<file path="src/rtl/vga_sync_gen.sv">
// Raster timing generator: free-running pixel/line counters with registered sync,
// display-enable, coordinate and strobe outputs, all aligned one clock behind the counters.
module vga_sync_gen #(
    parameter int H_ACTIVE = 1920,
    parameter int H_FP     = 88,
    parameter int H_SYNC   = 44,
    parameter int H_BP     = 148,
    parameter int V_ACTIVE = 1080,
    parameter int V_FP     = 4,
    parameter int V_SYNC   = 5,
    parameter int V_BP     = 36,
    parameter bit H_POL    = 1'b1,
    parameter bit V_POL    = 1'b1
) (
    input  logic        clk_148_mhz,
    input  logic        rst_n,
    output logic        hsync,
    output logic        vsync,
    output logic        display_on,
    output logic [11:0] pixel_x,
    output logic [10:0] pixel_y,
    output logic        line_start,
    output logic        frame_start
);

    localparam int H_TOTAL = H_ACTIVE + H_FP + H_SYNC + H_BP;
    localparam int V_TOTAL = V_ACTIVE + V_FP + V_SYNC + V_BP;

    localparam logic [11:0] H_LAST = 12'(H_TOTAL - 1);
    localparam logic [10:0] V_LAST = 11'(V_TOTAL - 1);

    // Decode bounds are one bit wider than the counters so a sync pulse ending
    // exactly at a full-width total cannot wrap to zero.
    localparam logic [12:0] H_ACT_W  = 13'(H_ACTIVE);
    localparam logic [12:0] HS_BEG_W = 13'(H_ACTIVE + H_FP);
    localparam logic [12:0] HS_END_W = 13'(H_ACTIVE + H_FP + H_SYNC);
    localparam logic [11:0] V_ACT_W  = 12'(V_ACTIVE);
    localparam logic [11:0] VS_BEG_W = 12'(V_ACTIVE + V_FP);
    localparam logic [11:0] VS_END_W = 12'(V_ACTIVE + V_FP + V_SYNC);

    logic [11:0] h_cnt_q, h_cnt_d;
    logic [10:0] v_cnt_q, v_cnt_d;
    logic        h_wrap;

    logic        hsync_q, hsync_d;
    logic        vsync_q, vsync_d;
    logic        de_q, de_d;
    logic        line_q, line_d;
    logic        frame_q, frame_d;
    logic [11:0] px_q;
    logic [10:0] py_q;

    logic [12:0] h_ext;
    logic [11:0] v_ext;

    always_comb begin
        h_wrap  = (h_cnt_q == H_LAST);
        h_cnt_d = h_wrap ? 12'd0 : h_cnt_q + 12'd1;
        v_cnt_d = v_cnt_q;
        if (h_wrap) begin
            v_cnt_d = (v_cnt_q == V_LAST) ? 11'd0 : v_cnt_q + 11'd1;
        end
    end

    always_comb begin
        h_ext   = {1'b0, h_cnt_q};
        v_ext   = {1'b0, v_cnt_q};
        de_d    = (h_ext < H_ACT_W) && (v_ext < V_ACT_W);
        hsync_d = ((h_ext >= HS_BEG_W) && (h_ext < HS_END_W)) ? H_POL : ~H_POL;
        vsync_d = ((v_ext >= VS_BEG_W) && (v_ext < VS_END_W)) ? V_POL : ~V_POL;
        line_d  = (h_cnt_q == 12'd0);
        frame_d = (h_cnt_q == 12'd0) && (v_cnt_q == 11'd0);
    end

    always_ff @(posedge clk_148_mhz or negedge rst_n) begin
        if (!rst_n) begin
            h_cnt_q <= 12'd0;
            v_cnt_q <= 11'd0;
            hsync_q <= ~H_POL;
            vsync_q <= ~V_POL;
            de_q    <= 1'b0;
            line_q  <= 1'b0;
            frame_q <= 1'b0;
            px_q    <= 12'd0;
            py_q    <= 11'd0;
        end else begin
            h_cnt_q <= h_cnt_d;
            v_cnt_q <= v_cnt_d;
            hsync_q <= hsync_d;
            vsync_q <= vsync_d;
            de_q    <= de_d;
            line_q  <= line_d;
            frame_q <= frame_d;
            px_q    <= h_cnt_q;
            py_q    <= v_cnt_q;
        end
    end

    assign hsync       = hsync_q;
    assign vsync       = vsync_q;
    assign display_on  = de_q;
    assign pixel_x     = px_q;
    assign pixel_y     = py_q;
    assign line_start  = line_q;
    assign frame_start = frame_q;

endmodule

</file>
<file path="config.mk">
export PLATFORM = asap7
export DESIGN_NAME = vga_sync_gen
export DESIGN_NICKNAME = d
export VERILOG_FILES = /design/src/rtl/vga_sync_gen.sv
export SDC_FILE = /design/constraint.sdc
export NUM_CORES = 1
export LEC_CHECK = 0
export BUFFER_PORTS_ARGS = -buffer_cell BUFx2_ASAP7_75t_R
export CORE_MARGIN = 2
export CORE_UTILIZATION = 40
export CORNER = BC
export CTS_CLUSTER_SIZE = 24
export DETAILED_ROUTE_END_ITERATION = 7
export GPL_TIMING_DRIVEN = 0
export PLACE_DENSITY = 0.69
export SYNTH_ARGS = -nofsm -noshare
export SYNTH_HDL_FRONTEND = slang
export SYNTH_SLANG_ARGS = --single-unit
export TNS_END_PERCENT = 50
</file>
<file path="constraint.sdc">
# times in ps, capacitances in fF
create_clock -name clk_148_mhz -period 290 [get_ports clk_148_mhz]
set_input_delay 0 -clock clk_148_mhz [delete_from_list [all_inputs] [get_ports clk_148_mhz]]
set_output_delay 0 -clock clk_148_mhz [all_outputs]
set_load 5 [all_outputs]
</file>
# Yosys cells after proc, flatten, opt, wreduce, memory -nomap -nowiden
# Cells that the tools add are included.
# totals
input_bits	2
register_bits	51
# classes
n_lt_le_gt_ge	6
addsub	2
eq_ne	2
muxes	4
reduce_logical	6
# ops
op	n
$lt 11x11->1 const B	2
$add 12x1->12 const B	1
$eq 12x12->1 const B	1
$ge 12x11->1 const B	1
$logic_not 12->1	1
$lt 12x11->1 const B	1
$lt 12x12->1 const B	1
$mux 12	1
$add 11x1->11 const B	1
$eq 11x11->1 const B	1
$ge 11x11->1 const B	1
$logic_not 11->1	1
$mux 11	1
$logic_and 1x1->1	4
$mux 1	2

# Depth between registers and ports, before layout
# Gate-level depths: netlist of the first run.
# logic_depth
word_depth	3
ltp_mapped	5

# Least setup slack after synthesis of the first run
# Ideal clock, no wire load.
# synth_path
kind	reg2reg
from	reg h_cnt_q[0]
to	reg h_cnt_q[10]
stages_incl_launch_ff	5
setup_slack_ps	97.9
t_arrival_ps	176.9
setup_ps	15.2
path_buffers	0
required_time_ps	274.8
period_less_slack_ps	192.1
cell_sequence	DFFASRHQNx1 OR5x2 OR4x2 OR3x2 XNOR2x1
# synth_via
elab_chain_len	2
elab_cells_between_ends	3
cone_classes	1 x add/sub; 1 x eq/ne; 1 x mux
# synth_lines
element	line_no	source
from (decl)	41	logic [11:0] h_cnt_q, h_cnt_d;
from (signal assigned)	87	h_cnt_q <= h_cnt_d;
$add 12x1->12 or $eq 12x12->1 (tied branches)	58, 57	
$mux 12 (*)	58	h_cnt_d = h_wrap ? 12'd0 : h_cnt_q + 12'd1;
named net h_cnt_d[10]	41	
# Mark *: on every way through the listed nets, which the timed path passes. The rest lies on a longest branch.
# A chain may end at the register's enable or synchronous reset.

# Worst setup path after layout of the first run
# layout_path
from	reg h_cnt_q[4]
to	reg v_cnt_q[8]
# layout_via
elab_chain_len	1
# layout_lines
element	line_no	source
$eq 12x12->1	57	h_wrap = (h_cnt_q == H_LAST);
to (signal assigned)	88	v_cnt_q <= v_cnt_d;
to (decl)	42	logic [10:0] v_cnt_q, v_cnt_d;
# No other way between the ends.

==> flow_summary_export.csv, run 1 <==
group,metric,value,unit
logic_synthesis,yosysMostFrequentCell,"INVx1",
clock_tree,htreeDepth,2,
setup_path,crit_fanout,7,
placed_design,gp_congestion,0.562,
die,die_y,13.0,um
timing,timing.setup.tns,0,ps
grt,grt_pass1_wl,871,um
die,io-pin-count,30,
timing,setup_viol,0,
grt,grt_max_degree,52,
die,dieArea,168,um^2
setup_path,crit_family,"simple AND/OR/NAND/NOR gates",
setup_path,cp_slowest_cell,"DFFASRHQNx1",
pwr,power.switching,93.6,uW
pwr,internal-power,185,uW
drt,firstDrtPassIters,4,
finish,n_antenna_cell,0,
logic_synthesis,yosys_warnings,1,
pwr,powerDensity,7140,nW/um^2
drt,ant_nets,0,
finish,syn2layout_area_growth,21.7,%
setup_path,criticalPathCategory,"reg -> reg",
die,fp.dieW,13.0,um
setup_path,worstSetupStartpointType,"register",
timing,slew_headroom,48.6,%
logic_synthesis,netlist_instances,201,
timing,fin_skew,4.06,ps
setup_path,critical-path-max-stage-delay,64,ps
placed_design,port_buffers,29,
setup_path,worstSetupPathDepth,5,
worst_hold_path,hp-class,"in -> async",
die,initial_utilization,41.9,%
drt,wire_per_inst,1.41,um
setup_path,path_buf_inv,1,
clock_tree,post_cts_resized,0,
pwr,seqPwrFrac,54.6,%
pwr,clkPwrFrac,41.0,%
pwr,power_frac_comb,4.4,%
grt,first_global_vias,1830,
logic_synthesis,synthArstFlopShare,100,%
setup_path,critPathRequiredTime,319,ps
clock_tree,cts_sinks,51,
grt,grt_usage,3.88,%
die,core-area,76.5,um^2
timing,layout_setup_ws,82.7,ps
finish,fillers,431,
timing,max_freq,4820,MHz
logic_synthesis,synth-seq-cells,51,
logic_synthesis,yosys.area.top_type,"DFFASRHQNx1",
logic_synthesis,ys_seq_area_share,60.3,%
logic_synthesis,avgSynthCellArea,0.160,um^2
timing,final_hold_viol_count,0,
logic_synthesis,synth_area,32.1,um^2
drt,via_per_inst,5.46,
clock_tree,clockBufferDepth,2,
drt,drt_iter0_drc,103,
setup_path,crit_chain,"OR4x2, BUFx3, OR3x1, OR4x1, XNOR2x2",
setup_path,critPathCaptureType,"register",
drt,via_count,1940,
setup_path,crit_arrival,237,ps
clock_tree,root_buffer,"BUFx2",
clock_tree,numCtsBuffers,5,
logic_synthesis,synth.area.top_cells,"DFFASRHQNx1 (60%), INVx1 (7.1%), AND3x1 (3.3%)",
pwr,leakagePower,0.0174,uW
timing,worst_pin_slew,165,ps
logic_synthesis,synth_common_cells,"INVx1 (52), DFFASRHQNx1 (51), AND3x1 (12), AO21x1 (8), AND2x2 (7)",
logic_synthesis,synth_cell_types,32,
run_status,status,"finished clean",
finish,nets,292,
timing,rsz0062_at_grt,"false",
logic_synthesis,synth_ff_type,"DFFASRHQNx1",
drt,remaining_drc_errors,0,
logic_synthesis,synth_largest_type_area_fraction,60.3,%
die,row_count,32,
timing,slew_viol_final,0,
finish,layout-drive-gt1-share,25.4,%
clock_tree,tritoncts,"done",
placed_design,hpwlAfterDp,375,um
grt,gr-total-overflow,0,
finish,multi_input_area,10.1,um^2
pwr,swShare,33.6,%
clock_tree,clk_pin_slew,33,ps
pwr,vdd_drop_max,2.67,mV
setup_path,r2r_cells,5,
job,maxCapViolations,0,
clock_tree,clkLatencyLatePin,42,ps
timing,period_share,71.5,%
drt,wl,502,um
pwr,total_power,279,uW
placed_design,pre_cts_slack,90.0,ps
finish,seqCellArea,19.3,um^2
timing,finalCriticalPeriod,207,ps
-- metrics by stage --
stage	util, %	std cells	hold WS, ps	instance area [um^2]
final	51.0	355	6.96	39.0
after global routing	51.0	355	11.3	39.0
after CTS	51.0	355	10.6	39.0
after detailed placement	50.0	344	37.9	38.2
after global placement	50.0	344	37.4	38.2
after floorplan	-	251	-16.9	34.2
-- sequential cells by signal, summed over array words and instances, names as in the netlist --
| register | count |
|---|---|
| display_on | 1 |
| frame_start | 1 |
| h_cnt_q | 12 |
| hsync | 1 |
| line_start | 1 |
| pixel_x | 12 |
| pixel_y | 11 |
| v_cnt_q | 11 |
| vsync | 1 |
-- worst register-to-register path, stage by stage, from the launching register on --
cell and delay (ps):
DFFASRHQNx1 64, OR4x2 37, BUFx3 19, OR3x1 24, OR4x1 30, XNOR2x2 22
-- power groups by stage --
| stage | combinational [uW] | clock [uW] | sequential [uW] |
|---|---|---|---|
| final | 12.4 | 114 | 152 |
| after global routing | 13.6 | 122 | 152 |
| after CTS | 12.2 | 116 | 152 |
| after detailed placement | 11.3 | 0 | 157 |
| after global placement | 11.3 | 0 | 157 |
| after floorplan | 6.08 | 0 | 157 |
-- placed cells by master (no fill, tap or decap), types with 2 or more instances in the layout --
cell type / synthesis / layout
INVx1: 52 / 52
DFFASRHQNx1: 51 / 51
TIEHIx1: 1 / 51
BUFx2: 2 / 40
AND3x1: 12 / 12
AO21x1: 8 / 8
AND2x2: 7 / 7
NOR2x1: 6 / 6
NAND2x1: 6 / 6
OR4x1: 6 / 6
AND4x1: 5 / 5
XNOR2x2: 4 / 4
OR2x2: 4 / 4
OR3x1: 4 / 4
OR4x2: 3 / 3
XNOR2x1: 3 / 3
OA21x2: 3 / 3
AND5x1: 3 / 3
BUFx3: 2 / 2
OAI21x1: 2 / 2
OR3x4: 2 / 2
OR5x1: 2 / 2
NOR3x1: 2 / 2
AOI21x1: 2 / 2
AO31x2: 2 / 2
INVx3: 0 / 2
-- layer usage --
metal,track usage [%],up-vias,wire length [um]
M7,0,-,0
M5,1.10,0,14
M3,7.26,94,237
M4,1.98,21,55
M2,8.73,1066,194
M1,-,759,-
M6,0,0,0
-- worst paths after layout --
kind                       slack, ps        from    endpoint
hold / removal                     7       rst_n  pixel_y[7]
setup reg to reg                  83  h_cnt_q[4]  v_cnt_q[8]
setup / recovery                  83  h_cnt_q[4]  v_cnt_q[8]
max in group asynchronous        222       rst_n  v_cnt_q[3]
min in group clk_148_mhz          41  v_cnt_q[9]  pixel_y[9]
hold reg to reg                   41  v_cnt_q[9]  pixel_y[9]
-- logic make-up after synthesis --
logic type / share of synthesized area [%]
compound gates: 6.41
buf+inv: 8.09
flops: 60.3
xor+xnor: 4.14
simple gates: 20.9
other cells: 0.136
-- final cells by class --
type	count	share of cell area, %
Buffer	4	0.822
Clock buffer	6	1.12
Clock inverter	2	0.374
Inverter	52	5.83
Multi-Input combinational cell	93	25.8
Sequential cell	51	49.5
Tap cell	64	4.78
Tie cell	51	5.72
Timing Repair Buffer	32	5.98
-- repair_timing --
action,4_1_cts,5_1_grt
hold buffers,3,0
endpoints found under the hold margin,51,0
endpoints found under the setup margin,0,0
setup buffers,0,0
(Power assumes the default switching activity.)
==> run 2, diff against run 1 <==
Settings changed: PLACE_DENSITY 0.69 to 0.71.
Clock period 290 ps to 190 ps, I/O delays scaled along.
==> run 2 against run 1 <==
Final cell count is 3.9% higher. Sequential share of layout area decreased by 1.7 points. Count of clock-buffer cells in the layout rose by 1. Die area stayed put. Critical path type unchanged. Largest cell class unchanged. Highest routed layer unchanged.
==> flow_summary_export.csv, run 2 (synthesis results as in run 1) <==
group,metric,value,unit
run_status,status,"finished clean",
clock_tree,htreeDepth,2,
setup_path,critPathRequiredTime,219,ps
timing,fin_skew,5.05,ps
setup_path,critPathCaptureType,"register",
pwr,vdd_drop_max,2.90,mV
die,initial_utilization,41.9,%
pwr,total_power,459,uW
timing,setup_viol,0,
die,row_count,32,
clock_tree,cts_sinks,51,
drt,via_per_inst,5.43,
drt,route.m4.wl,54,um
grt,grt_usage,4.05,%
drt,top_layer,"M5",
timing,period_share,99.5,%
die,dieArea,168,um^2
finish,nets,306,
timing,final_hold_viol_count,0,
clock_tree,clockBufferDepth,2,
setup_path,crit_fanout,6,
drt,drt_iter0_drc,65,
finish,layout-drive-gt1-share,28.9,%
pwr,powerDensity,11300,nW/um^2
placed_design,gp_congestion,0.563,
worst_hold_path,hp-class,"in -> async",
drt,routed-wl-m3,260,um
job,maxCapViolations,0,
drt,remaining_drc_errors,0,
timing,timing.setup.tns,0,ps
timing,slew_headroom,54.7,%
die,die_y,13.0,um
die,core-area,76.5,um^2
drt,firstDrtPassIters,3,
setup_path,criticalPathCategory,"reg -> reg",
die,fp.dieW,13.0,um
timing,rsz0062_at_grt,"true",
placed_design,hpwlAfterDp,385,um
timing,slew_viol_final,0,
setup_path,worstSetupStartpointType,"register",
drt,via_count,2003,
grt,gr-total-overflow,0,
placed_design,port_buffers,29,
clock_tree,root_buffer,"BUFx2",
timing,worst_pin_slew,145,ps
drt,wl_m2,198,um
grt,first_global_vias,1907,
drt,wire_per_inst,1.45,um
timing,finalCriticalPeriod,189,ps
die,io-pin-count,30,
clock_tree,numCtsBuffers,5,
grt,grt_max_degree,47,
clock_tree,clk_pin_slew,33,ps
pwr,leakagePower,0.0197,uW
finish,layout_commonest_cell,"INVx1",
setup_path,crit_arrival,218,ps
drt,wl,534,um
timing,max_freq,5290,MHz
grt,grt_pass1_wl,901,um
drt,ant_nets,0,
clock_tree,clkLatencyLatePin,42,ps
finish,syn2layout_area_growth,26.1,%
clock_tree,tritoncts,"done",
finish,n_antenna_cell,0,
finish,layout_common_cells,"INVx1 (52), DFFASRHQNx1 (51), TIEHIx1 (51), BUFx2 (39), BUFx3 (17)",
run 2: layer usage:
metal  global-route usage (%)  up-vias
M1                          -      788
M2                       9.12     1097
M3                       7.73       99
M4                       1.33       19
M5                       1.68        0
M6                          0        0
M7                          0        -
run 2: worst paths after layout:
kind	end	slack (ps)	cells past startpoint	startpoint
max in group asynchronous	pixel_y[4]	125	4	rst_n
setup reg to reg	v_cnt_q[8]	0.9	4	h_cnt_q[0]
min in group clk_148_mhz	pixel_y[9]	41	1	v_cnt_q[9]
setup / recovery	v_cnt_q[8]	0.9	4	h_cnt_q[0]
hold reg to reg	pixel_y[9]	41	1	v_cnt_q[9]
hold / removal	v_cnt_q[6]	5	3	rst_n
run 2: timing repair:
action,in CTS,in global routing
hold buffers,3,0
setup buffers,10,5
endpoints found under the hold margin,51,0
pin swaps,1,5
setup endpoints to repair,10,5
resized for setup,0,1
cloned,0,0
run 2: report_power, final:
| part | switching, uW | internal (uW) |
|---|---|---|
| sequential | 0 | 232 |
| combinational | 17.3 | 1.45 |
| clock | 125 | 82.2 |
| total | 143 | 316 |
run 2: final cells by class:
class | instances | area [um^2]
Buffer | 3 | 0.248
Clock buffer | 7 | 0.671
Clock inverter | 1 | 0.0875
Fill cell | 433 | 36.1
Inverter | 52 | 2.27
Multi-Input combinational cell | 93 | 10.1
Sequential cell | 51 | 19.3
Tap cell | 64 | 1.87
Tie cell | 51 | 2.23
Timing Repair Buffer | 47 | 3.65
run 2: through the flow:
stage               instances  instance area [um^2]  util [%]  worst slack [ps]  hold slack [ps]
detailed placement        344                  38.3      50.0             -8.93             37.2
global route              369                  40.4      52.9             -3.56             7.20
finish                    369                  40.4      52.9             0.927             4.79
global placement          344                  38.3      50.0             -8.33             36.5
CTS                       365                  40.1      52.4             -1.78             6.58
floorplan                 251                  34.3         -            -0.312            -16.9
run 2: worst max-delay path: stages (launching register included):
cell and delay, ps:
DFFASRHQNx1 53, OR4x2 42, OR3x1 26, OR4x1 30, XNOR2x2 22
==> run 3, diff against run 2 <==
Settings changed: BUFFER_PORTS_ARGS -buffer_cell BUFx2_ASAP7_75t_R to unset, DONT_BUFFER_PORTS set to 1, PLACE_DENSITY 0.71 to 0.68.
==> run 3 against run 2 <==
Clock skew decreased by 0.33 ps. Final cell count decreased by 6.8%. Wire length increased by 0.19%. Critical path depth unchanged. Design area decreased by 4.3%. Maximum frequency increased by 1.1%. Highest routed layer unchanged.
==> flow_summary_export.csv, run 3 (synthesis results as in run 1) <==
group,metric,value,unit
die,row_count,32,
setup_path,crit_fanout,6,
clock_tree,clkLatencyLatePin,43,ps
finish,n_antenna_cell,0,
grt,grt_pass1_wl,880,um
grt,grt_max_degree,41,
drt,drt_iter0_drc,52,
clock_tree,clockBufferDepth,2,
timing,final_hold_viol_count,0,
timing,setup_viol,0,
pwr,vdd_drop_max,4.16,mV
pwr,leakagePower,0.0182,uW
timing,max_freq,5350,MHz
drt,via_count,1943,
worst_hold_path,hp-class,"in -> async",
grt,grt_usage,4.05,%
pwr,swShare,32.4,%
pwr,power.switching,150,uW
drt,wire_per_inst,1.56,um
die,die_y,13.0,um
grt,first_global_vias,1814,
drt,ant_nets,0,
finish,syn2layout_area_growth,20.8,%
finish,fin_area,38.7,um^2
clock_tree,numCtsBuffers,5,
timing,period_share,98.4,%
placed_design,port_buffers,0,
drt,via_per_inst,5.65,
setup_path,critPathCaptureType,"register",
finish,seqCellArea,19.3,um^2
setup_path,r2r_start,"v_cnt_q[3]",
clock_tree,htreeDepth,2,
die,io-pin-count,30,
die,initial_utilization,41.9,%
finish,multi_input_area,10.1,um^2
setup_path,startpoint,"v_cnt_q[3]",
timing,slew_headroom,56.9,%
clock_tree,cts_sinks,51,
finish,layout_common_cells,"INVx1 (52), DFFASRHQNx1 (51), TIEHIx1 (51), BUFx3 (18), AND3x1 (12)",
pwr,seqPwrFrac,50.0,%
job,maxCapViolations,0,
setup_path,worstSetupStartpointType,"register",
pwr,total_power,464,uW
timing,timing.setup.tns,0,ps
run_status,status,"finished clean",
finish,final_util,50.6,%
pwr,internal-power,314,uW
pwr,clkPwrFrac,45.8,%
finish,layout_commonest_cell,"INVx1",
setup_path,r2r_slack,3,ps
timing,finalCriticalPeriod,187,ps
setup_path,critPathRequiredTime,223,ps
drt,remaining_drc_errors,0,
die,fp.dieW,13.0,um
placed_design,placed_cell_area,36.1,um^2
finish,instances_no_fill,344,
clock_tree,root_buffer,"BUFx2",
grt,gr-total-overflow,0,
finish,fillers,423,
clock_tree,clk_pin_slew,34,ps
die,dieArea,168,um^2
timing,worst_pin_slew,138,ps
drt,firstDrtPassIters,4,
placed_design,placed_cells,315,
finish,nets,281,
timing,rsz0062_at_grt,"true",
setup_path,criticalPathCategory,"reg -> reg",
die,core-area,76.5,um^2
drt,wl,535,um
timing,slew_viol_final,0,
placed_design,hpwlAfterDp,392,um
finish,layout-drive-gt1-share,22.5,%
pwr,powerDensity,12000,nW/um^2
pwr,power_frac_comb,4.2,%
setup_path,crit_arrival,220,ps
timing,fin_skew,4.72,ps
placed_design,gp_congestion,0.574,
clock_tree,tritoncts,"done",
[run 3: cell types whose count changed in the layout (fill, tap and decap cells not counted)]
cell    previous run  this run
BUFx2             39        11
BUFx3             17        18
BUFx6f             0         1
INVx4              1         2
[run 3: layer usage]
| metal | wire, um | track usage (%) |
|---|---|---|
| M7 | 0 | 0 |
| M5 | 12 | 1.07 |
| M4 | 54 | 2.07 |
| M3 | 263 | 7.99 |
| M2 | 204 | 8.70 |
| M6 | 0 | 0 |
[run 3: power groups by stage]
stage	sequential, uW	combinational (uW)	clock [uW]
floorplan	240	9.28	0
CTS	232	19.2	215
detailed placement	240	9.28	0
finish	232	19.4	212
global placement	240	9.28	0
global route	232	21.3	228
[run 3: metrics by stage]
step                      setup WS (ps)  hold slack [ps]
after floorplan                  -0.312            -16.9
after detailed placement          -10.7            -13.9
after global placement            -9.57            -13.0
after global routing              -1.11             8.42
after CTS                         0.786             10.2
final                              3.02             5.31
[run 3: critical path, stage by stage, from the launching register on]
cell	delay [ps]
DFFASRHQNx1	60
OR5x1	39
OR3x1	24
OR4x1	31
XNOR2x2	23
[run 3: final timing paths]
check / endpoint / cells past startpoint
max: v_cnt_q[8] / 4
min: vsync / 4
max reg2reg: v_cnt_q[8] / 4
min reg2reg: pixel_y[9] / 1
max in group asynchronous: pixel_y[7] / 5
min in group clk_148_mhz: pixel_y[9] / 1
[run 3: timing repair]
action / 4_1_cts / 5_1_grt
cloned: 0 / 0
hold buffers: 5 / 0
pin swaps: 4 / 2
setup endpoints to repair: 10 / 4
hold endpoints to repair: 51 / 0
resized for setup: 1 / 0
setup buffers: 13 / 4
[run 3: area by class of cell]
type,count,area share (%)
tie,51,5.76
inverter,52,5.87
timing repair buffer,22,4.93
sequential,51,49.9
clock inverter,2,0.452
multi-input combinational,93,26.1
tap,64,4.82
clock buffer,6,1.54
buffer,3,0.640
